==> src/rtl/keypad_pkg.sv <==
// keypad_pkg: shared types and the keymap for the front-panel keypad.
//   scan_state_e : scan FSM states (IDLE, HELD)
//   scan_res_e   : classification of one full keypad scan (NONE, ONE, MULTI)
//   KEY_*        : codes of the keys that edit the entry value
//   key_map()    : (row, col) -> key code
package keypad_pkg;

    typedef enum logic {IDLE, HELD} scan_state_e;

    typedef enum logic [1:0] {NONE, ONE, MULTI} scan_res_e;

    localparam logic [3:0] KEY_BACK  = 4'hB;
    localparam logic [3:0] KEY_CLEAR = 4'hC;
    localparam logic [3:0] KEY_ENTER = 4'hE;

    function automatic logic [3:0] key_map(input logic [1:0] r, input logic [1:0] c);
        logic [3:0] code;
        case ({r, c})
            4'h0: code = 4'h1;
            4'h1: code = 4'h2;
            4'h2: code = 4'h3;
            4'h3: code = 4'hA;
            4'h4: code = 4'h4;
            4'h5: code = 4'h5;
            4'h6: code = 4'h6;
            4'h7: code = 4'hB;
            4'h8: code = 4'h7;
            4'h9: code = 4'h8;
            4'hA: code = 4'h9;
            4'hB: code = 4'hC;
            4'hC: code = 4'h0;
            4'hD: code = 4'hF;
            4'hE: code = 4'hE;
            default: code = 4'hD;
        endcase
        return code;
    endfunction

endpackage

==> src/rtl/keypad_entry.sv <==
// keypad_entry: decimal accumulator behind the keypad.
//   clk, rst_n   : clock, async active-low reset
//   key_valid    : key event strobe (registered here on the same edge the
//                  scanner registers its own key_valid)
//   key_code     : code of that event
//   value        : live entry value 0..9999, zero-extended
//   entry_valid  : one-cycle pulse when ENTER is accepted
//   entry_value  : value captured at the last ENTER
module keypad_entry
    import keypad_pkg::*;
(
    input  logic        clk,
    input  logic        rst_n,
    input  logic        key_valid,
    input  logic [3:0]  key_code,
    output logic [31:0] value,
    output logic        entry_valid,
    output logic [31:0] entry_value
);

    logic [13:0] value_q, value_d;
    logic [13:0] entry_q;
    logic        entry_valid_q;
    logic [17:0] shifted;

    always_comb begin
        shifted = 18'(value_q) * 18'd10 + 18'(key_code);
        value_d = value_q;
        if (key_valid) begin
            if (key_code <= 4'd9) begin
                value_d = 14'(shifted % 18'd10000);
            end else if (key_code == KEY_BACK) begin
                value_d = value_q / 14'd10;
            end else if (key_code == KEY_CLEAR) begin
                value_d = '0;
            end
        end
    end

    always_ff @(posedge clk or negedge rst_n) begin
        if (!rst_n) begin
            value_q       <= '0;
            entry_q       <= '0;
            entry_valid_q <= 1'b0;
        end else begin
            value_q       <= value_d;
            entry_valid_q <= key_valid && (key_code == KEY_ENTER);
            if (key_valid && (key_code == KEY_ENTER)) begin
                entry_q <= value_q;
            end
        end
    end

    assign value       = {18'b0, value_q};
    assign entry_valid = entry_valid_q;
    assign entry_value = {18'b0, entry_q};

endmodule

==> src/rtl/keypad_scan.sv <==
// keypad_scan: 4x4 keypad scanner, debouncer and entry front end.
//   clk, rst_n   : clock, async active-low reset
//   row          : keypad rows, active low, asynchronous
//   col          : column drive, one-cold
//   key_valid    : one-cycle pulse per accepted key event
//   key_code     : code of the last accepted key
//   value        : live entry value
//   entry_valid  : pulse on ENTER
//   entry_value  : value latched at the last ENTER
// Build option: define KEYPAD_AUTOREPEAT_EN to repeat a held key every
// REPEAT_SCANS scans.
//
// state | meaning
// IDLE  | no key held; debouncing a candidate ONE(code) press
// HELD  | key accepted; debouncing the release (NONE scans)
module keypad_scan
    import keypad_pkg::*;
#(
    parameter int SCAN_TICKS     = 100000,
    parameter int DEBOUNCE_SCANS = 4,
    parameter int REPEAT_SCANS   = 50
) (
    input  logic        clk,
    input  logic        rst_n,
    input  logic [3:0]  row,
    output logic [3:0]  col,
    output logic        key_valid,
    output logic [3:0]  key_code,
    output logic [31:0] value,
    output logic        entry_valid,
    output logic [31:0] entry_value
);

    localparam int TW = (SCAN_TICKS > 1) ? $clog2(SCAN_TICKS) : 1;
    // One width for the debounce and repeat counters, large enough for either.
    localparam int CW = $clog2(((DEBOUNCE_SCANS > REPEAT_SCANS) ? DEBOUNCE_SCANS
                                                                 : REPEAT_SCANS) + 1);
    localparam logic [TW-1:0] TICK_LAST = TW'(SCAN_TICKS - 1);
    localparam logic [CW-1:0] DB_N      = CW'(DEBOUNCE_SCANS);
`ifdef KEYPAD_AUTOREPEAT_EN
    localparam logic [CW-1:0] REP_N     = CW'(REPEAT_SCANS);
`endif

    logic [3:0]    row_meta_q, row_sync_q;
    logic [TW-1:0] tick_q;
    logic [1:0]    col_idx_q;
    logic [1:0]    hits_q, hits_d;
    logic [3:0]    acc_code_q, acc_code_d;
    logic          scan_done_q;
    scan_res_e     scan_res_q, res_d;
    logic [3:0]    scan_code_q;
    logic [2:0]    n_low, hits_sum;
    logic [1:0]    first_r;

    scan_state_e   state_q;
    logic [CW-1:0] db_cnt_q, match_cnt;
    logic [3:0]    cand_q;
    logic          key_valid_q, fire;
    logic [3:0]    key_code_q;
`ifdef KEYPAD_AUTOREPEAT_EN
    logic [CW-1:0] rep_cnt_q;
`endif

    assign col = ~(4'b0001 << col_idx_q);

    // Fold the current column into the running scan: hits saturates at 2
    // (MULTI), the code is only kept while exactly one key has been seen.
    always_comb begin
        n_low   = '0;
        first_r = '0;
        for (int r = 3; r >= 0; r--) begin
            if (!row_sync_q[r]) begin
                n_low   = n_low + 3'd1;
                first_r = 2'(r);
            end
        end
        hits_sum   = {1'b0, hits_q} + n_low;
        hits_d     = (hits_sum > 3'd2) ? 2'd2 : hits_sum[1:0];
        acc_code_d = (hits_q == 2'd0 && n_low == 3'd1) ? key_map(first_r, col_idx_q)
                                                        : acc_code_q;
        res_d      = (hits_d == 2'd0) ? NONE : ((hits_d == 2'd1) ? ONE : MULTI);
    end

    always_ff @(posedge clk or negedge rst_n) begin
        if (!rst_n) begin
            row_meta_q  <= 4'hF;
            row_sync_q  <= 4'hF;
            tick_q      <= '0;
            col_idx_q   <= '0;
            hits_q      <= '0;
            acc_code_q  <= '0;
            scan_done_q <= 1'b0;
            scan_res_q  <= NONE;
            scan_code_q <= '0;
        end else begin
            row_meta_q  <= row;
            row_sync_q  <= row_meta_q;
            scan_done_q <= 1'b0;
            if (tick_q == '0) begin
                tick_q    <= TICK_LAST;
                col_idx_q <= col_idx_q + 2'd1;
                if (col_idx_q == 2'd3) begin
                    scan_done_q <= 1'b1;
                    scan_res_q  <= res_d;
                    scan_code_q <= acc_code_d;
                    hits_q      <= '0;
                    acc_code_q  <= '0;
                end else begin
                    hits_q     <= hits_d;
                    acc_code_q <= acc_code_d;
                end
            end else begin
                tick_q <= tick_q - TW'(1);
            end
        end
    end

    // Event decode: shared by the FSM and the accumulator so both update on
    // the same edge.
    always_comb begin
        match_cnt = (db_cnt_q != '0 && cand_q == scan_code_q) ? db_cnt_q + CW'(1) : CW'(1);
        fire      = 1'b0;
        if (scan_done_q && scan_res_q == ONE) begin
            if (state_q == IDLE && match_cnt == DB_N) begin
                fire = 1'b1;
            end
`ifdef KEYPAD_AUTOREPEAT_EN
            if (state_q == HELD && scan_code_q == key_code_q && rep_cnt_q + CW'(1) == REP_N) begin
                fire = 1'b1;
            end
`endif
        end
    end

    always_ff @(posedge clk or negedge rst_n) begin
        if (!rst_n) begin
            state_q     <= IDLE;
            db_cnt_q    <= '0;
            cand_q      <= '0;
            key_valid_q <= 1'b0;
            key_code_q  <= '0;
`ifdef KEYPAD_AUTOREPEAT_EN
            rep_cnt_q   <= '0;
`endif
        end else begin
            key_valid_q <= fire;
            if (fire) begin
                key_code_q <= scan_code_q;
            end
            if (scan_done_q) begin
                case (state_q)
                    IDLE: begin
                        if (scan_res_q == ONE) begin
                            cand_q <= scan_code_q;
                            if (fire) begin
                                state_q  <= HELD;
                                db_cnt_q <= '0;
                            end else begin
                                db_cnt_q <= match_cnt;
                            end
                        end else begin
                            db_cnt_q <= '0;
                        end
`ifdef KEYPAD_AUTOREPEAT_EN
                        rep_cnt_q <= '0;
`endif
                    end
                    default: begin
                        if (scan_res_q == NONE) begin
                            if (db_cnt_q + CW'(1) == DB_N) begin
                                state_q  <= IDLE;
                                db_cnt_q <= '0;
                            end else begin
                                db_cnt_q <= db_cnt_q + CW'(1);
                            end
                        end else begin
                            db_cnt_q <= '0;
                        end
`ifdef KEYPAD_AUTOREPEAT_EN
                        if (scan_res_q == ONE && scan_code_q == key_code_q) begin
                            rep_cnt_q <= fire ? '0 : rep_cnt_q + CW'(1);
                        end else begin
                            rep_cnt_q <= '0;
                        end
`endif
                    end
                endcase
            end
        end
    end

    assign key_valid = key_valid_q;
    assign key_code  = key_code_q;

    keypad_entry u_entry (
        .clk         (clk),
        .rst_n       (rst_n),
        .key_valid   (fire),
        .key_code    (scan_code_q),
        .value       (value),
        .entry_valid (entry_valid),
        .entry_value (entry_value)
    );

endmodule

==> config.mk <==
export PLATFORM = asap7
export DESIGN_NAME = keypad_scan
export DESIGN_NICKNAME = d
export VERILOG_FILES = /design/src/rtl/keypad_pkg.sv /design/src/rtl/keypad_entry.sv /design/src/rtl/keypad_scan.sv
export SDC_FILE = /design/constraint.sdc
export NUM_CORES = 1
export LEC_CHECK = 0
export BUFFER_PORTS_ARGS = -buffer_cell BUFx3_ASAP7_75t_R
export CORE_AREA = 1 1 15.8 16
export CORNER = WC
export CTS_BUF_LIST = BUFx8_ASAP7_75t_R
export CTS_CLUSTER_SIZE = 8
export DETAILED_ROUTE_END_ITERATION = 6
export DIE_AREA = 0 0 16.8 17
export PLACE_DENSITY = 0.82
export SLEW_MARGIN = 20
export SYNTH_ARGS = -nofsm -noshare
export SYNTH_HDL_FRONTEND = slang
export SYNTH_SLANG_ARGS = --single-unit
==> constraint.sdc <==
# times in ps, capacitances in fF
create_clock -name clk -period 2240 [get_ports clk]
set_clock_uncertainty 20 [all_clocks]
set_input_delay 448 -clock clk [delete_from_list [all_inputs] [get_ports clk]]
set_output_delay 448 -clock clk [all_outputs]
set_load 1 [all_outputs]
======== After elaboration in Yosys (flattened, before gate mapping) ========
Memories as Yosys holds them, arrays and structs flattened.
Index checks and enable logic that the tools add are counted.
operators by class
  add/subtract/negate cells ............... 8
  multipliers ............................. 1
  div/mod/pow operators ................... 2
  magnitude comparators ................... 2
  eq/ne operators ......................... 10
  shift operators ......................... 1
  mux-type cells .......................... 33
  bitwise operators ....................... 2
  reductions and logical operators ........ 14
operators with widths
  kind                                                                        count
  14-bit two-way mux                                                          3
  6-bit two-way mux                                                           6
  18-bit by 4-bit adder with 18-bit output                                    1
  18-bit by 14-bit remainder unit with 18-bit output (second input constant)  1
  17-bit logical NOT                                                          1
  14-bit by 3-bit multiplier with 17-bit output (second input constant)       1
  17-bit two-way mux                                                          1
  17-bit by 1-bit subtractor with 17-bit output (second input constant)       1
  2-bit two-way mux                                                           8
  14-bit by 4-bit divider with 14-bit output (second input constant)          1
  4-bit equality test (second input constant)                                 3
  6-bit by 3-bit equality test with 1-bit output (second input constant)      2
  1-bit two-way mux                                                           10
  3-bit by 1-bit adder with 3-bit output (second input constant)              3
  3-bit two-way mux                                                           3
  4-bit two-way mux                                                           2
  6-bit by 1-bit adder with 6-bit output (second input constant)              1
  2-bit logical NOT                                                           3
  6-bit nonzero test                                                          1
  1-bit logical AND                                                           5
  2-bit by 1-bit equality test with 1-bit output (second input constant)      2
  4-bit equality test                                                         1
  4-bit less-or-equal comparator (second input constant)                      1
  4-bit NOT                                                                   1
  other kinds (10)                                                            11
storage, ports and cells
  register bits after elaboration ......... 85
  ROM bits ................................ 64
  input bits .............................. 6
  memories ................................ 1
memory list
  name              depth  width  read ports  clocked after Yosys merged registers in  wr ports  line              source
  (name not given)  16     4      1           0                                        0         keypad_pkg.sv:18  case ({r, c})

======== Longest topological paths before layout ========
Gate-level depths: netlist (run 1).
  depth in word-level cells ............... 13
  depth in mapped cells ................... 31
  depth with buffers taken out ............ 25

======== By module ========
Synthesis (run 1) repeated with hierarchy kept, for this count alone.
unflattened totals
  cells, all modules ...................... 1060
  area total of the unflattened synthesis .. 133.305 um^2
by module, submodules not included
  module        times used  cells each  area each (um^2)
  keypad_entry  1           764         88.530
  keypad_scan   1           296         44.775

======== Worst setup path before layout (run 1) ========
OpenSTA, ideal clock, no wires.
  path kind ............................... register to register
  start point ............................. reg u_entry.value_q[9]
  end point ............................... reg u_entry.value_q[12]
  library setup time ...................... 33.0 ps
  arrival ................................. 1559.7 ps
  data required time ...................... 2187.0 ps
  path slack .............................. 627.3 ps
  cell stages (with the launch flop) ...... 30
  path buffers ............................ 5
  clock period less this slack ............ 1612.7 ps
  path through ............................ DFFASRHQNx1 BUFx2 BUFx2 BUFx2 NOR2x1 FAx1 INVx1 AND2x2 OA211x2 OR2x2 NOR2x1 MAJx2 NOR2x1 NAND2x1 XNOR2x2 AND4x1 OR3x1 AO22x2 OA31x2 OA211x2 BUFx6f AOI22x1 AOI211x1 XNOR2x1 AO21x1 AO21x2 NOR2x1 XNOR2x1 AO32x1 BUFx3
on the way
  longest elaborated chain between the ends .. 4
  elaborated cells between the ends (all ways) .. 6
  those cells by class .................... add/sub: 1; mul: 1; div: 2; mux: 2
ends and longest elaborated chain
  element                                             line                source
  start, declared                                     keypad_entry.sv:21  logic [13:0] value_q, value_d;
  start signal, assigned                              keypad_entry.sv:46  value_q <= value_d;
  14-bit by 3-bit multiplier with 17-bit output       keypad_entry.sv:27  shifted = 18'(value_q) * 18'd10 + 18'(key_code);
  18-bit by 4-bit adder with 18-bit output            keypad_entry.sv:27
  18-bit by 14-bit remainder unit with 18-bit output  keypad_entry.sv:31  value_d = 14'(shifted % 18'd10000);
  14-bit two-way mux (*)                              keypad_entry.sv:30  if (key_code <= 4'd9) begin
Mark *: on every way between the ends. The rest lies on a longest branch, timed or not.
A chain may end at the register's enable or synchronous reset.

======== Worst setup path in the final report (run 1) ========
  start point ............................. reg u_entry.value_q[12]
  end point ............................... reg u_entry.value_q[9]
Same word-level chain as after synthesis.

==> results of run 1 <==
worst max-delay path: stages, from the launching register on:
cell and delay, ps:
DFFASRHQNx1_ASAP7_75t_R 86, BUFx2_ASAP7_75t_R 74, INVx1_ASAP7_75t_R 125, FAx1_ASAP7_75t_R 229, INVx1_ASAP7_75t_R 34, AND2x2_ASAP7_75t_R 44, OA211x2_ASAP7_75t_R 53, OR2x2_ASAP7_75t_R 47
NOR2x1_ASAP7_75t_R 48, MAJx2_ASAP7_75t_R 53, NOR2x1_ASAP7_75t_R 47, NAND2x1_ASAP7_75t_R 79, AND3x1_ASAP7_75t_R 71, OAI21x1_ASAP7_75t_R 48, OR4x1_ASAP7_75t_R 89, AND5x1_ASAP7_75t_R 52
OR4x1_ASAP7_75t_R 67, OA31x2_ASAP7_75t_R 51, AOI22x1_ASAP7_75t_R 52, AOI211x1_ASAP7_75t_R 57, AOI21x1_ASAP7_75t_R 66, NAND2x1_ASAP7_75t_R 32, OA211x2_ASAP7_75t_R 72, XNOR2x1_ASAP7_75t_R 36
OA21x2_ASAP7_75t_R 40, AOI21x1_ASAP7_75t_R 19
logic make-up (layout without fill, tap and decap cells):
family	count (synthesis)	in the layout
AOI/OAI and AO/OA	360	360
xor gates and xnor gates	85	85
adders and majority gates	13	13
buffers and inverters	188	154
DFF	85	85
other	2	121
and+or+nand+nor	358	358
layer usage:
metal  up-vias  track usage, %  routed length, um
M1        3819               -                  -
M2        5482            24.5                896
M3         585            23.0               1350
M4          86            1.80                227
M5           0            1.96                 69
M6           0               0                  0
M7           -               0                  0
flip-flops by register name, summed over array words and instances (netlist names), 4 cells and up:
| signal | cells |
|---|---|
| key_code | 4 |
| db_cnt_q | 6 |
| acc_code_q | 4 |
| u_entry.value_q | 14 |
| row_sync_q | 4 |
| cand_q | 4 |
| scan_code_q | 4 |
| tick_q | 17 |
| u_entry.entry_q | 14 |
| row_meta_q | 4 |
area by class of cell:
type / count / share of cell area [%]
Tap cell: 110 / 2.26
Inverter: 82 / 2.60
Sequential cell: 85 / 22.7
Clock buffer: 9 / 1.11
Clock inverter: 6 / 0.422
Timing Repair Buffer: 57 / 3.41
Multi-Input combinational cell: 816 / 63.7
Tie cell: 121 / 3.73
synth_stat cells (3+ instances only):
library cell / count
AO32x1_ASAP7_75t_R: 19
XNOR2x2_ASAP7_75t_R: 55
AO21x1_ASAP7_75t_R: 106
INVx1_ASAP7_75t_R: 76
DFFASRHQNx1_ASAP7_75t_R: 85
AO211x2_ASAP7_75t_R: 4
AND4x1_ASAP7_75t_R: 20
OA211x2_ASAP7_75t_R: 22
AOI211x1_ASAP7_75t_R: 9
FAx1_ASAP7_75t_R: 3
XNOR2x1_ASAP7_75t_R: 9
XOR2x2_ASAP7_75t_R: 21
MAJx2_ASAP7_75t_R: 10
AO31x2_ASAP7_75t_R: 5
OR3x1_ASAP7_75t_R: 38
OAI22x1_ASAP7_75t_R: 4
OAI21x1_ASAP7_75t_R: 31
NAND2x1_ASAP7_75t_R: 92
OR2x2_ASAP7_75t_R: 23
INVx2_ASAP7_75t_R: 5
OA33x2_ASAP7_75t_R: 3
BUFx3_ASAP7_75t_R: 14
AND3x1_ASAP7_75t_R: 57
AO221x1_ASAP7_75t_R: 12
OA31x2_ASAP7_75t_R: 8
NOR2x1_ASAP7_75t_R: 42
NOR3x1_ASAP7_75t_R: 7
AOI22x1_ASAP7_75t_R: 9
OR4x1_ASAP7_75t_R: 15
AND2x2_ASAP7_75t_R: 51
AOI221x1_ASAP7_75t_R: 5
AO21x2_ASAP7_75t_R: 5
BUFx6f_ASAP7_75t_R: 8
AOI21x1_ASAP7_75t_R: 33
BUFx2_ASAP7_75t_R: 82
OA21x2_ASAP7_75t_R: 78
NAND3x1_ASAP7_75t_R: 6
AO22x1_ASAP7_75t_R: 3
cell usage in the layout, fill, tap and decap left out, types with 15 or more instances in the layout:
cell type	instances
XOR2x2_ASAP7_75t_R	21
OR4x1_ASAP7_75t_R	15
TIEHIx1_ASAP7_75t_R	85
AND2x2_ASAP7_75t_R	51
DFFASRHQNx1_ASAP7_75t_R	85
AOI21x1_ASAP7_75t_R	33
OAI21x1_ASAP7_75t_R	31
OR2x2_ASAP7_75t_R	23
TIELOx1_ASAP7_75t_R	36
XNOR2x2_ASAP7_75t_R	55
AO21x1_ASAP7_75t_R	106
AO32x1_ASAP7_75t_R	19
INVx1_ASAP7_75t_R	76
AND3x1_ASAP7_75t_R	57
AND4x1_ASAP7_75t_R	20
OR3x1_ASAP7_75t_R	38
NAND2x1_ASAP7_75t_R	92
OA211x2_ASAP7_75t_R	22
OA21x2_ASAP7_75t_R	78
BUFx3_ASAP7_75t_R	42
NOR2x1_ASAP7_75t_R	42
worst paths after layout:
kind / end / slack, ps / start
worst min register to register: row_sync_q[2]$_DFF_PN1_ / 47 / row_meta_q[2]$_DFF_PN1_
worst max-delay path: u_entry.value_q[9]$_DFFE_PN0P_ / 506 / u_entry.value_q[12]$_DFFE_PN0P_
worst min-delay path: row_sync_q[2]$_DFF_PN1_ / 47 / row_meta_q[2]$_DFF_PN1_
max in group asynchronous: row_meta_q[1]$_DFF_PN1_ / 1617 / rst_n
min in group asynchronous: u_entry.entry_q[11]$_DFFE_PN0P_ / 370 / rst_n
worst max register to register: u_entry.value_q[9]$_DFFE_PN0P_ / 506 / u_entry.value_q[12]$_DFFE_PN0P_
power groups by stage:
stage / clock, mW / combinational (mW) / sequential (mW)
5_1_grt: 0.0270 / 0.00505 / 0.0219
3_3_place_gp: 0 / 0.00470 / 0.0225
6_report: 0.0255 / 0.00479 / 0.0219
3_5_place_dp: 0 / 0.00471 / 0.0225
2_1_floorplan: 0 / 0.00493 / 0.0223
4_1_cts: 0.0259 / 0.00472 / 0.0219
per-stage QoR:
step	hold slack, ps	util, %	total power [mW]	instance area [um^2]	setup WS [ps]
floorplan	47.2	-	0.0272	140	627
global placement	47.3	63.8	0.0272	140	550
detailed placement	47.7	63.8	0.0272	140	525
CTS	47.2	64.8	0.0525	142	524
global route	47.4	64.8	0.0539	142	436
finish	47.0	64.8	0.0523	142	506
==> metrics.md, run 1 <==
| Metric | Value |
|---|---|
| First-pass GRT wire length | `4080 um` |
| Setup TNS | `0 ps` |
| Internal power of the cells | `34.3 uW` |
| Unrepaired setup endpoints after global routing | `no` |
| Number of buffers added by the clock tree synthesis step | `9` |
| Required time of the critical path | `2267 ps` |
| Reported net switching power | `16.0 uW` |
| Total clock sinks | `85` |
| Core Footprint | `219 um^2` |
| Post-route ant nets | `0` |
| Worst hold path class | `flip-flop to flip-flop` |
| # Post-CTS Setup Buffers | `0` |
| Number of buffers inserted by port buffering | `43` |
| Count of cells along the worst hold path | `1` |
| Final standard cell count with taps included and fillers excluded | `1286` |
| Weighted congestion reported at the end of routability-driven placement | `0.618` |
| Warnings, synthesis | `1` |
| Synth Cell Area | `135 um^2` |
| Arrival time at the worst endpoint | `1761 ps` |
| Number of primary I/O pins | `80` |
| Floorplan die width | `16.8 um` |
| First-pass detailed-route iteration total | `4` |
| Cell Count Post-Placement | `1271` |
| Setup CP Type | `flip-flop to flip-flop` |
| Register cell area after layout | `32.2 um^2` |
| Library cell occupying the most area in the post-synthesis netlist | `DFFASRHQNx1_ASAP7_75t_R` |
| Wire length reported by the detailed router | `2540 um` |
| Largest vdd supply drop | `0.243 mV` |
| Worst max-slew margin expressed relative to the limit | `24.1%` |
| Run status | `finished, final reports clean` |
| Worst-skew pair later-pin latency | `79 ps` |
| Die Height | `17 um` |
| Cts-stage hold buffer count | `0` |
| Post-route DRC violation count | `0` |
| Leading cell types by total area after synthesis | `DFFASRHQNx1_ASAP7_75t_R (24%), AO21x1_ASAP7_75t_R (6.9%), XNOR2x2_ASAP7_75t_R (6.5%)` |
| Adder-Cell Fraction of Synth Area | `1.43%` |
| Post-synthesis xor/xnor area fraction | `10.2%` |
| Power share of the clock group | `48.9%` |
| WL per Instance | `1.98 um` |
| Sequential area share after synthesis | `23.9%` |
| Clk slew on worst S/H paths | `28 ps` |
| Most used flip-flop cell after synthesis | `DFFASRHQNx1_ASAP7_75t_R` |
| Post-detailed-route via-to-cell ratio | `7.75` |
| Tightest Pin Transition | `243 ps` |
| Post-layout nets | `1181` |
| Max Cap Violations | `0` |
| Fraction of power spent switching nets | `30.6%` |
| Post-detail-place hpwl | `1950 um` |
| Cell Rows | `55` |
| Via count | `9972` |
| Final critical-path share of the clock period | `77.4%` |
| Depth of the most critical reg-to-reg path | `25` |
| Post-synthesis area per instance | `0.124 um^2` |
| Area Growth Syn to Fin | `5.06%` |
| Via count of the first global-routing pass | `8739` |
| Total grt overflow | `0` |
| Number of fill cells | `1198` |
| Area fraction in compound gates after synthesis | `30.7%` |
| Leakage | `1980 nW` |
| Multi-input gate area in the final layout | `90.4 um^2` |
| Total count of hold-check failures in the final report | `0` |
| Cell Pwr Density | `369 nW/um^2` |
| CTS tree | `done` |
| Critical Path Start Type | `flip-flop` |
| Power share of the combinational group | `9.2%` |
| Fraction of layout instances using a drive strength above 1 | `31.5%` |
| Post-layout minimum cycle time | `1734 ps` |
| Maximum fanout encountered on the critical timing path | `21` |
| Kind of end point of the critical path | `flip-flop` |
| Area fraction in and, or, nand and nor cells after synthesis | `24.6%` |
| CTS root buffer | `BUFx8_ASAP7_75t_R` |
| Number of synthesized register bits | `85` |
| Iter 0 DRT Violations | `289` |
| Largest net degree at the start of global routing | `48` |
| Overall die area | `286 um^2` |
| Worst-case clock buffer depth | `2` |
| Gate count after technology mapping | `1091` |
| Resize count post-CTS | `0` |
| Final Slew Violations | `0` |
| Max Fclk | `0.577 GHz` |
| Maximum level of the CTS H-tree | `3` |
| Area fraction of the dominant cell type after synthesis | `23.9%` |
| Sequential fraction of design power | `41.9%` |
| Proportion of synthesized flip-flops having asynchronous set or reset | `100%` |
| Count of cell types in the netlist | `50` |
| Initial Utilization | `61.6%` |
| Number of failing setup endpoints in the final timing report | `0` |
| Dominant combinational cell family by area after synthesis | `compound AO/OA/AOI/OAI gates` |
| Diodes inserted | `0` |
| Global-route usage over all layers | `10.6%` |
(Power assumes the default switching activity.)
==> run 2: changes to the inputs <==
--- a/config.mk
+++ b/config.mk
@@ -6,13 +6,13 @@
 export NUM_CORES = 1
 export LEC_CHECK = 0
 export BUFFER_PORTS_ARGS = -buffer_cell BUFx3_ASAP7_75t_R
-export CORE_AREA = 1 1 15.8 16
+export CORE_AREA = 1 1 16.5 16.7
 export CORNER = WC
 export CTS_BUF_LIST = BUFx8_ASAP7_75t_R
 export CTS_CLUSTER_SIZE = 8
 export DETAILED_ROUTE_END_ITERATION = 6
-export DIE_AREA = 0 0 16.8 17
-export PLACE_DENSITY = 0.82
+export DIE_AREA = 0 0 17.5 17.7
+export PLACE_DENSITY = 0.79
 export SLEW_MARGIN = 20
 export SYNTH_ARGS = -nofsm -noshare
 export SYNTH_HDL_FRONTEND = slang
==> constraint.sdc (replaced) <==
# times in ps, capacitances in fF
create_clock -name clk -period 1451 [get_ports clk]
set_clock_uncertainty 20 [all_clocks]
set_input_delay 290.2 -clock clk [delete_from_list [all_inputs] [get_ports clk]]
set_output_delay 290.2 -clock clk [all_outputs]
set_load 1 [all_outputs]
==> run 2 against run 1 <==
Sequential cell count stayed put. First-iteration DRC count is 0.35% higher. Die area is 8.5% higher. Cell count is 4.0% higher. Clock power is 48% higher. Worst hold slack better by 0.39 ps. Via count is 2.9% higher. Sequential power is 54% higher. Total power is 49% higher. Combinational power is 37% higher. Critical endpoint is now u_entry.value_q[7]$_DFFE_PN0P_.
==> metrics.md, run 2 (synthesized netlist as in run 1, its figures left out) <==
| Metric | Value |
|---|---|
| Post-detailed-route via-to-cell ratio | `7.67 (-1.1%)` |
| Worst max-slew margin expressed relative to the limit | `38.0% (+14 points)` |
| M3 wirelength from detailed routing | `1420 um (+5.0%)` |
| Number of primary I/O pins | `80 (unchanged)` |
| Kind of end point of the critical path | `flip-flop` |
| Worst hold path class | `flip-flop to flip-flop` |
| Cell count along the critical path | `25 (unchanged)` |
| Startpoint of the most critical hold path | `row_meta_q[0]$_DFF_PN1_` |
| Post-layout minimum cycle time | `1419 ps (-315 ps)` |
| Number of fill cells | `1290 (+7.7%)` |
| Worst-case clock buffer depth | `2 (unchanged)` |
| CTS root buffer | `BUFx8_ASAP7_75t_R` |
| Depth of the most critical reg-to-reg path | `25 (unchanged)` |
| Final standard cell count with taps included and fillers excluded | `1338 (+4.0%)` |
| Worst slack on hold paths | `47.4 ps (+0.390 ps)` |
| Maximum level of the CTS H-tree | `3 (unchanged)` |
| Number of failing setup endpoints in the final timing report | `0 (unchanged)` |
| Critical path's largest stage delay | `101 ps (-129 ps)` |
| Diodes inserted | `0 (unchanged)` |
| Total grt overflow | `0 (unchanged)` |
| Cell repeated most along the worst path | `OR4x1_ASAP7_75t_R` |
| CP max stage cell | `DFFASRHQNx1_ASAP7_75t_R` |
| Via count of the first global-routing pass | `9049 (+3.5%)` |
| Cell area after placement | `142 um^2 (+2.1%)` |
| Total clock sinks | `85 (unchanged)` |
| Initial Utilization | `56.8% (-4.9 points)` |
| Required time of the critical path | `1480 ps (-787 ps)` |
| CTS tree | `done` |
| Cell Count Post-Placement | `1302 (+2.4%)` |
| Reg2Reg Launch Point | `u_entry.value_q[3]$_DFFE_PN0P_` |
| Clk slew on worst S/H paths | `26 ps (-2 ps)` |
| Commonest non-fill, non-tap cells in the layout | `AO21x1_ASAP7_75t_R (106), NAND2x1_ASAP7_75t_R (91), DFFASRHQNx1_ASAP7_75t_R (85), TIEHIx1_ASAP7_75t_R (85), OA21x2_ASAP7_75t_R (78)` |
| Weighted congestion reported at the end of routability-driven placement | `0.593 (-4.0%)` |
| Leakage | `2100 nW (+6.2%)` |
| Fin area | `147 um^2 (+3.5%)` |
| Cell Rows | `57 (+3.6%)` |
| Overall die area | `310 um^2 (+8.5%)` |
| Arrival time at the worst endpoint | `1448 ps (-313 ps)` |
| Post-layout nets | `1229 (+4.1%)` |
| Register with the most flip-flops | `tick_q` |
| M2 WL | `959 um (+7.0%)` |
| Largest register FFs | `17 (unchanged)` |
| Via count | `10257 (+2.9%)` |
| Leading cell type in the layout, fill and taps excluded | `AO21x1_ASAP7_75t_R` |
| Endpoint of the lowest-slack register-to-register path | `u_entry.value_q[7]$_DFFE_PN0P_` |
| Top Layer Used | `M5` |
| Max Cap Violations | `0 (unchanged)` |
| Area Growth Syn to Fin | `8.76%` |
| Global-route usage over all layers | `10.1% (-0.55 points)` |
| Flop2flop setup slack | `32 ps (-474 ps)` |
| Final Slew Violations | `0 (unchanged)` |
| Tightest Pin Transition | `198 ps (-44.7 ps)` |
| Worst-skew pair later-pin latency | `79 ps (about the same)` |
| Post-detail-place hpwl | `2030 um (+4.5%)` |
| Largest vdd supply drop | `0.347 mV (+43%)` |
| Post-route ant nets | `0 (unchanged)` |
| Run status | `finished, final reports clean` |
| Total count of hold-check failures in the final report | `0 (unchanged)` |
| Dpl ws | `10.7 ps (-514 ps)` |
| Top flop regs | `tick_q: 17 flops, u_entry.entry_q: 14 flops, u_entry.value_q: 14 flops` |
| First-pass GRT wire length | `4260 um (+4.4%)` |
| Number of buffers added by the clock tree synthesis step | `9 (unchanged)` |
| Die Height | `17.7 um (+4.1%)` |
| WL per Instance | `1.97 um (-0.14%)` |
| Post-route DRC violation count | `0 (unchanged)` |
| Count of cells along the worst hold path | `1 (unchanged)` |
| First-pass detailed-route iteration total | `4 (unchanged)` |
| Dominant delay contributor by cell family on the critical path | `simple AND/OR/NAND/NOR gates` |
| Final critical-path share of the clock period | `97.8% (+20 points)` |
| Wire length reported by the detailed router | `2640 um (+3.9%)` |
| Bufs and invs on worst path | `2 (-1)` |
| Worst Hold Path EP | `row_sync_q[0]$_DFF_PN1_` |
| Routed wl M4 | `222 um (-2.2%)` |
| Fraction of layout instances using a drive strength above 1 | `34.7% (+3.3 points)` |
| Max Fclk | `0.705 GHz (+22%)` |
| Worst Slack Setup Final | `32.3 ps (-474 ps)` |
| Largest net degree at the start of global routing | `46 (-4.2%)` |
| Cts-stage hold buffer count | `0 (unchanged)` |
| Setup CP Type | `flip-flop to flip-flop` |
| Number of buffers inserted by port buffering | `43 (unchanged)` |
| Iter 0 DRT Violations | `290 (+0.35%)` |
| Cell Pwr Density | `532 nW/um^2 (+44%)` |
| Maximum fanout encountered on the critical timing path | `14 (-33%)` |
| Floorplan die width | `17.5 um (+4.2%)` |
| Critical Path Start Type | `flip-flop` |
| Core Footprint | `238 um^2 (+8.6%)` |
## run 2: cell count changes in the layout (fill, tap and decap cells not counted), sizes merged
cell	delta
INV	-1
OA33	+1
CKINVDC	+1
BUF	+47
## run 2: what timing repair did
action | 4_1_cts | 5_1_grt
gates resized for setup | 0 | 5
hold endpoints to repair | 0 | 0
setup buffers | 0 | 20
setup endpoints to repair | 0 | 7
## run 2: area by class of cell
type	instances	area, um^2	share of cell area [%]
Sequential cell	85	32.2	22.0
Tap cell	114	3.32	2.26
Inverter	82	3.73	2.54
Clock buffer	9	1.57	1.07
Clock inverter	6	0.685	0.467
Tie cell	121	5.29	3.61
Multi-Input combinational cell	817	91.0	62.0
Timing Repair Buffer	104	8.94	6.09
## run 2: layer usage
metal  vias up  track usage, %
M1        3924               -
M7           -               0
M2        5664            23.5
M4          74            1.77
M6           0               0
M3         595            21.9
M5           0            1.50
## run 2: worst max path at each step
stage,end,startpoint
finish,u_entry.value_q[7]$_DFFE_PN0P_,u_entry.value_q[3]$_DFFE_PN0P_
global route,u_entry.value_q[8]$_DFFE_PN0P_,u_entry.value_q[4]$_DFFE_PN0P_
CTS,u_entry.value_q[9]$_DFFE_PN0P_,u_entry.value_q[2]$_DFFE_PN0P_
detailed placement,u_entry.value_q[9]$_DFFE_PN0P_,u_entry.value_q[2]$_DFFE_PN0P_
global placement,u_entry.value_q[9]$_DFFE_PN0P_,u_entry.value_q[2]$_DFFE_PN0P_
floorplan,u_entry.value_q[12]$_DFFE_PN0P_,u_entry.value_q[9]$_DFFE_PN0P_
## run 2: worst register-to-register path, stage delays in order, from the launching register on
cell and delay (ps):
DFFASRHQNx1_ASAP7_75t_R 101, BUFx4f_ASAP7_75t_R 55, OR3x1_ASAP7_75t_R 54, OA21x2_ASAP7_75t_R 32
OR3x1_ASAP7_75t_R 57, AND4x1_ASAP7_75t_R 31, OR4x1_ASAP7_75t_R 63, OR4x1_ASAP7_75t_R 76
OR4x1_ASAP7_75t_R 72, NAND2x1_ASAP7_75t_R 40, AND3x2_ASAP7_75t_R 58, AND3x1_ASAP7_75t_R 54
OAI21x1_ASAP7_75t_R 34, BUFx3_ASAP7_75t_R 38, AO21x2_ASAP7_75t_R 50, OA211x2_ASAP7_75t_R 68
AO22x1_ASAP7_75t_R 47, XNOR2x2_ASAP7_75t_R 63, AND4x1_ASAP7_75t_R 72, AO21x1_ASAP7_75t_R 51
XNOR2x2_ASAP7_75t_R 68, AO211x2_ASAP7_75t_R 39, AO21x2_ASAP7_75t_R 45, OAI21x1_ASAP7_75t_R 19
AND3x1_ASAP7_75t_R 47, OA22x2_ASAP7_75t_R 38
## run 2: per-stage QoR
| step | power [mW] | utilization, % | TNS, ps |
|---|---|---|---|
| 2_1_floorplan | 0.0409 | - | -390 |
| 3_3_place_gp | 0.0410 | 59.9 | 0 |
| 3_5_place_dp | 0.0410 | 59.9 | 0 |
| 4_1_cts | 0.0786 | 60.9 | 0 |
| 5_1_grt | 0.0806 | 61.8 | -0.0848 |
| 6_report | 0.0780 | 61.8 | 0 |
## run 2: report_power, final
| group | leakage, nW | switching, mW | internal, mW |
|---|---|---|---|
| Combinational | 1890 | 0.00345 | 0.00123 |
| Clock | 36.9 | 0.0197 | 0.0180 |
| Sequential | 173 | 0.000407 | 0.0332 |
==> run 3: changes to the inputs <==
--- a/config.mk
+++ b/config.mk
@@ -6,13 +6,13 @@
 export NUM_CORES = 1
 export LEC_CHECK = 0
 export BUFFER_PORTS_ARGS = -buffer_cell BUFx3_ASAP7_75t_R
-export CORE_AREA = 1 1 16.5 16.7
+export CORE_AREA = 1 1 15.8 16
 export CORNER = WC
 export CTS_BUF_LIST = BUFx8_ASAP7_75t_R
 export CTS_CLUSTER_SIZE = 8
 export DETAILED_ROUTE_END_ITERATION = 6
-export DIE_AREA = 0 0 17.5 17.7
-export PLACE_DENSITY = 0.79
+export DIE_AREA = 0 0 16.8 17
+export PLACE_DENSITY = 0.82
 export SLEW_MARGIN = 20
 export SYNTH_ARGS = -nofsm -noshare
 export SYNTH_HDL_FRONTEND = slang
==> constraint.sdc (replaced) <==
# times in ps, capacitances in fF
create_clock -name clk -period 1620 [get_ports clk]
set_clock_uncertainty 20 [all_clocks]
set_input_delay 324 -clock clk [delete_from_list [all_inputs] [get_ports clk]]
set_output_delay 324 -clock clk [all_outputs]
set_load 1 [all_outputs]
==> run 3 against run 2 <==
Critical path depth down 2. Wire length increased by 0.42%. Total power is 7.8% lower. Register-to-register slack better by 74 ps. Setup slack improved by 74 ps. Clock power shrank 5.3%. Clock-buffer cell count is 1 higher. Largest power group unchanged.
==> metrics.md, run 3 (synthesized netlist as in run 1, its figures left out) <==
| Metric | Value |
|---|---|
| Run status | `finished, final reports clean` |
| Final Slew Violations | `0 (unchanged)` |
| Die Height | `17 um (-4.0%)` |
| Resize count post-CTS | `0 (unchanged)` |
| Fin area | `142 um^2 (-3.1%)` |
| Arrival time at the worst endpoint | `1546 ps (+98 ps)` |
| Overall die area | `286 um^2 (-7.8%)` |
| Commonest non-fill, non-tap cells in the layout | `AO21x1_ASAP7_75t_R (106), NAND2x1_ASAP7_75t_R (92), DFFASRHQNx1_ASAP7_75t_R (85), TIEHIx1_ASAP7_75t_R (85), OA21x2_ASAP7_75t_R (78)` |
| Tightest Pin Transition | `231 ps (+32.9 ps)` |
| Post-detail-place hpwl | `2030 um (-0.16%)` |
| Worst max-slew margin expressed relative to the limit | `27.7% (-10 points)` |
| Worst-case clock buffer depth | `2 (unchanged)` |
| Required time of the critical path | `1652 ps (+172 ps)` |
| Number of primary I/O pins | `80 (unchanged)` |
| Number of buffers added by the clock tree synthesis step | `9 (unchanged)` |
| Initial Utilization | `61.6% (+4.9 points)` |
| Reg2Reg Launch Point | `u_entry.value_q[4]$_DFFE_PN0P_` |
| Area Growth Syn to Fin | `5.43%` |
| Worst-skew pair later-pin latency | `80 ps (about the same)` |
| CTS tree | `done` |
| Floorplan die width | `16.8 um (-4.0%)` |
| WL per Instance | `2.05 um (+3.9%)` |
| CP Cell Sequence | `BUFx3 -> INVx2 -> AND4x1 -> AOI21x1 -> AND3x1 -> OR4x1 -> OR4x1 -> OR5x1 -> OA33x2 -> NAND2x2 -> OAI21x1 -> OR3x1 -> AOI22x1 -> AND4x1 -> OA31x2 -> AOI22x1 -> OA211x2 -> XNOR2x1 -> AND2x2 -> AO21x1 -> AO32x1 -> AOI211x1 -> OA22x2` |
| Leading cell type in the layout, fill and taps excluded | `AO21x1_ASAP7_75t_R` |
| Critical Path Start Type | `flip-flop` |
| Final critical-path share of the clock period | `93.4% (-4.3 points)` |
| Largest net degree at the start of global routing | `57 (+24%)` |
| Maximum level of the CTS H-tree | `3 (unchanged)` |
| Max Cap Violations | `0 (unchanged)` |
| Cell area after placement | `140 um^2 (-1.7%)` |
| Top flop regs | `tick_q: 17 flops, u_entry.entry_q: 14 flops, u_entry.value_q: 14 flops` |
| Power share of the combinational group | `8.3% (about the same)` |
| Cell Rows | `55 (-3.5%)` |
| Worst hold path class | `flip-flop to flip-flop` |
| Setup TNS | `0 ps (unchanged)` |
| Number of fill cells | `1179 (-8.6%)` |
| Sequential fraction of design power | `42.1% (-1.2 points)` |
| Post-route ant nets | `0 (unchanged)` |
| Largest vdd supply drop | `0.374 mV (+7.9%)` |
| Wire length reported by the detailed router | `2650 um (+0.42%)` |
| Count of cells along the worst hold path | `1 (unchanged)` |
| Unrepaired setup endpoints after global routing | `no` |
| Number of failing setup endpoints in the final timing report | `0 (unchanged)` |
| Register with the most flip-flops | `tick_q` |
| Setup CP Type | `flip-flop to flip-flop` |
| CTS root buffer | `BUFx8_ASAP7_75t_R` |
| Weighted congestion reported at the end of routability-driven placement | `0.607 (+2.4%)` |
| Post-detailed-route via-to-cell ratio | `7.89 (+2.9%)` |
| First-pass detailed-route iteration total | `4 (unchanged)` |
| Clk slew on worst S/H paths | `27 ps (about the same)` |
| Max Fclk | `0.661 GHz (-6.3%)` |
| Largest register FFs | `17 (unchanged)` |
| Number of buffers inserted by port buffering | `43 (unchanged)` |
| Cts-stage hold buffer count | `0 (unchanged)` |
| Internal power of the cells | `48.5 uW (-7.5%)` |
| Critical path's largest stage delay | `139 ps (+39 ps)` |
| Critical path origin | `u_entry.value_q[4]$_DFFE_PN0P_` |
| Iter 0 DRT Violations | `262 (-9.7%)` |
| Post-layout minimum cycle time | `1514 ps (+95.0 ps)` |
| Total clock sinks | `85 (unchanged)` |
| Total grt overflow | `0 (unchanged)` |
| Fraction of layout instances using a drive strength above 1 | `31.9% (-2.9 points)` |
| CP max stage cell | `DFFASRHQNx1_ASAP7_75t_R` |
| Diodes inserted | `0 (unchanged)` |
| Depth of the most critical reg-to-reg path | `23 (-8.0%)` |
| Kind of end point of the critical path | `flip-flop` |
| # Post-CTS Setup Buffers | `0 (unchanged)` |
| Power share of the clock group | `49.6% (+1.3 points)` |
| Fraction of power spent switching nets | `29.8% (-0.33 points)` |
| Global-route usage over all layers | `11.3% (+1.2 points)` |
| Reported net switching power | `21.4 uW (-8.8%)` |
| Core Footprint | `219 um^2 (-7.9%)` |
| Post-route DRC violation count | `0 (unchanged)` |
| Post-layout nets | `1188 (-3.3%)` |
| Startpoint of the most critical hold path | `row_meta_q[0]$_DFF_PN1_` |
| Via count | `10201 (-0.55%)` |
| Cell Pwr Density | `505 nW/um^2 (-4.9%)` |
| First-pass GRT wire length | `4330 um (+1.8%)` |
| Leakage | `1990 nW (-5.2%)` |
| Via count of the first global-routing pass | `9162 (+1.2%)` |
| Total count of hold-check failures in the final report | `0 (unchanged)` |
| Maximum fanout encountered on the critical timing path | `19 (+5)` |
run 3: final cells by class:
class                           instances  area, um^2  share of cell area (%)
Inverter                               82        3.69                    2.59
Sequential cell                        85        32.2                    22.6
Tie cell                              121        5.29                    3.72
Clock inverter                          5       0.437                   0.307
Timing Repair Buffer                   64        5.34                    3.75
Tap cell                              110        3.21                    2.25
Clock buffer                           10        1.75                    1.23
Multi-Input combinational cell        816        90.4                    63.5
run 3: power by group through the flow:
stage | logic (mW) | registers [mW] | clock network [mW]
after floorplan | 0.00612 | 0.0307 | 0
final | 0.00598 | 0.0303 | 0.0357
after CTS | 0.00588 | 0.0303 | 0.0362
after global placement | 0.00583 | 0.0310 | 0
after detailed placement | 0.00587 | 0.0310 | 0
after global routing | 0.00634 | 0.0303 | 0.0374
run 3: metrics by stage:
stage / cells / total power, mW / util, % / worst slack (ps) / hold WS [ps]
4_1_cts: 1293 / 0.0723 / 65.0 / 118 / 46.8
5_1_grt: 1293 / 0.0740 / 65.0 / 58.3 / 48.5
6_report: 1293 / 0.0719 / 65.0 / 106 / 46.4
2_1_floorplan: 1210 / 0.0368 / - / 7.29 / 47.2
3_5_place_dp: 1278 / 0.0369 / 64.0 / 118 / 48.7
3_3_place_gp: 1278 / 0.0368 / 64.0 / 140 / 47.7
run 3: layer usage:
metal | global-route usage, % | routed length, um
M2 | 25.9 | 901
M3 | 24.5 | 1410
M4 | 2.17 | 277
M5 | 2.05 | 64
M6 | 0 | 0
M7 | 0 | 0
run 3: path summary, 6_finish.rpt:
kind                                                    to  slack, ps
hold reg to reg                    row_sync_q[0]$_DFF_PN1_         46
setup reg to reg            u_entry.value_q[8]$_DFFE_PN0P_        106
setup / recovery            u_entry.value_q[8]$_DFFE_PN0P_        106
hold / removal                     row_sync_q[0]$_DFF_PN1_         46
min in group asynchronous  u_entry.entry_q[12]$_DFFE_PN0P_        256
max in group asynchronous          row_sync_q[0]$_DFF_PN1_       1094
run 3: critical path: cells and delay by family, from the launching register on:
kind / cells / cell delay, ps
AO/OA/AOI/OAI: 11 / 578
XOR/XNOR: 1 / 48
buffers and inverters: 2 / 120
flip-flops: 1 / 139
AND/OR/NAND/NOR: 9 / 567
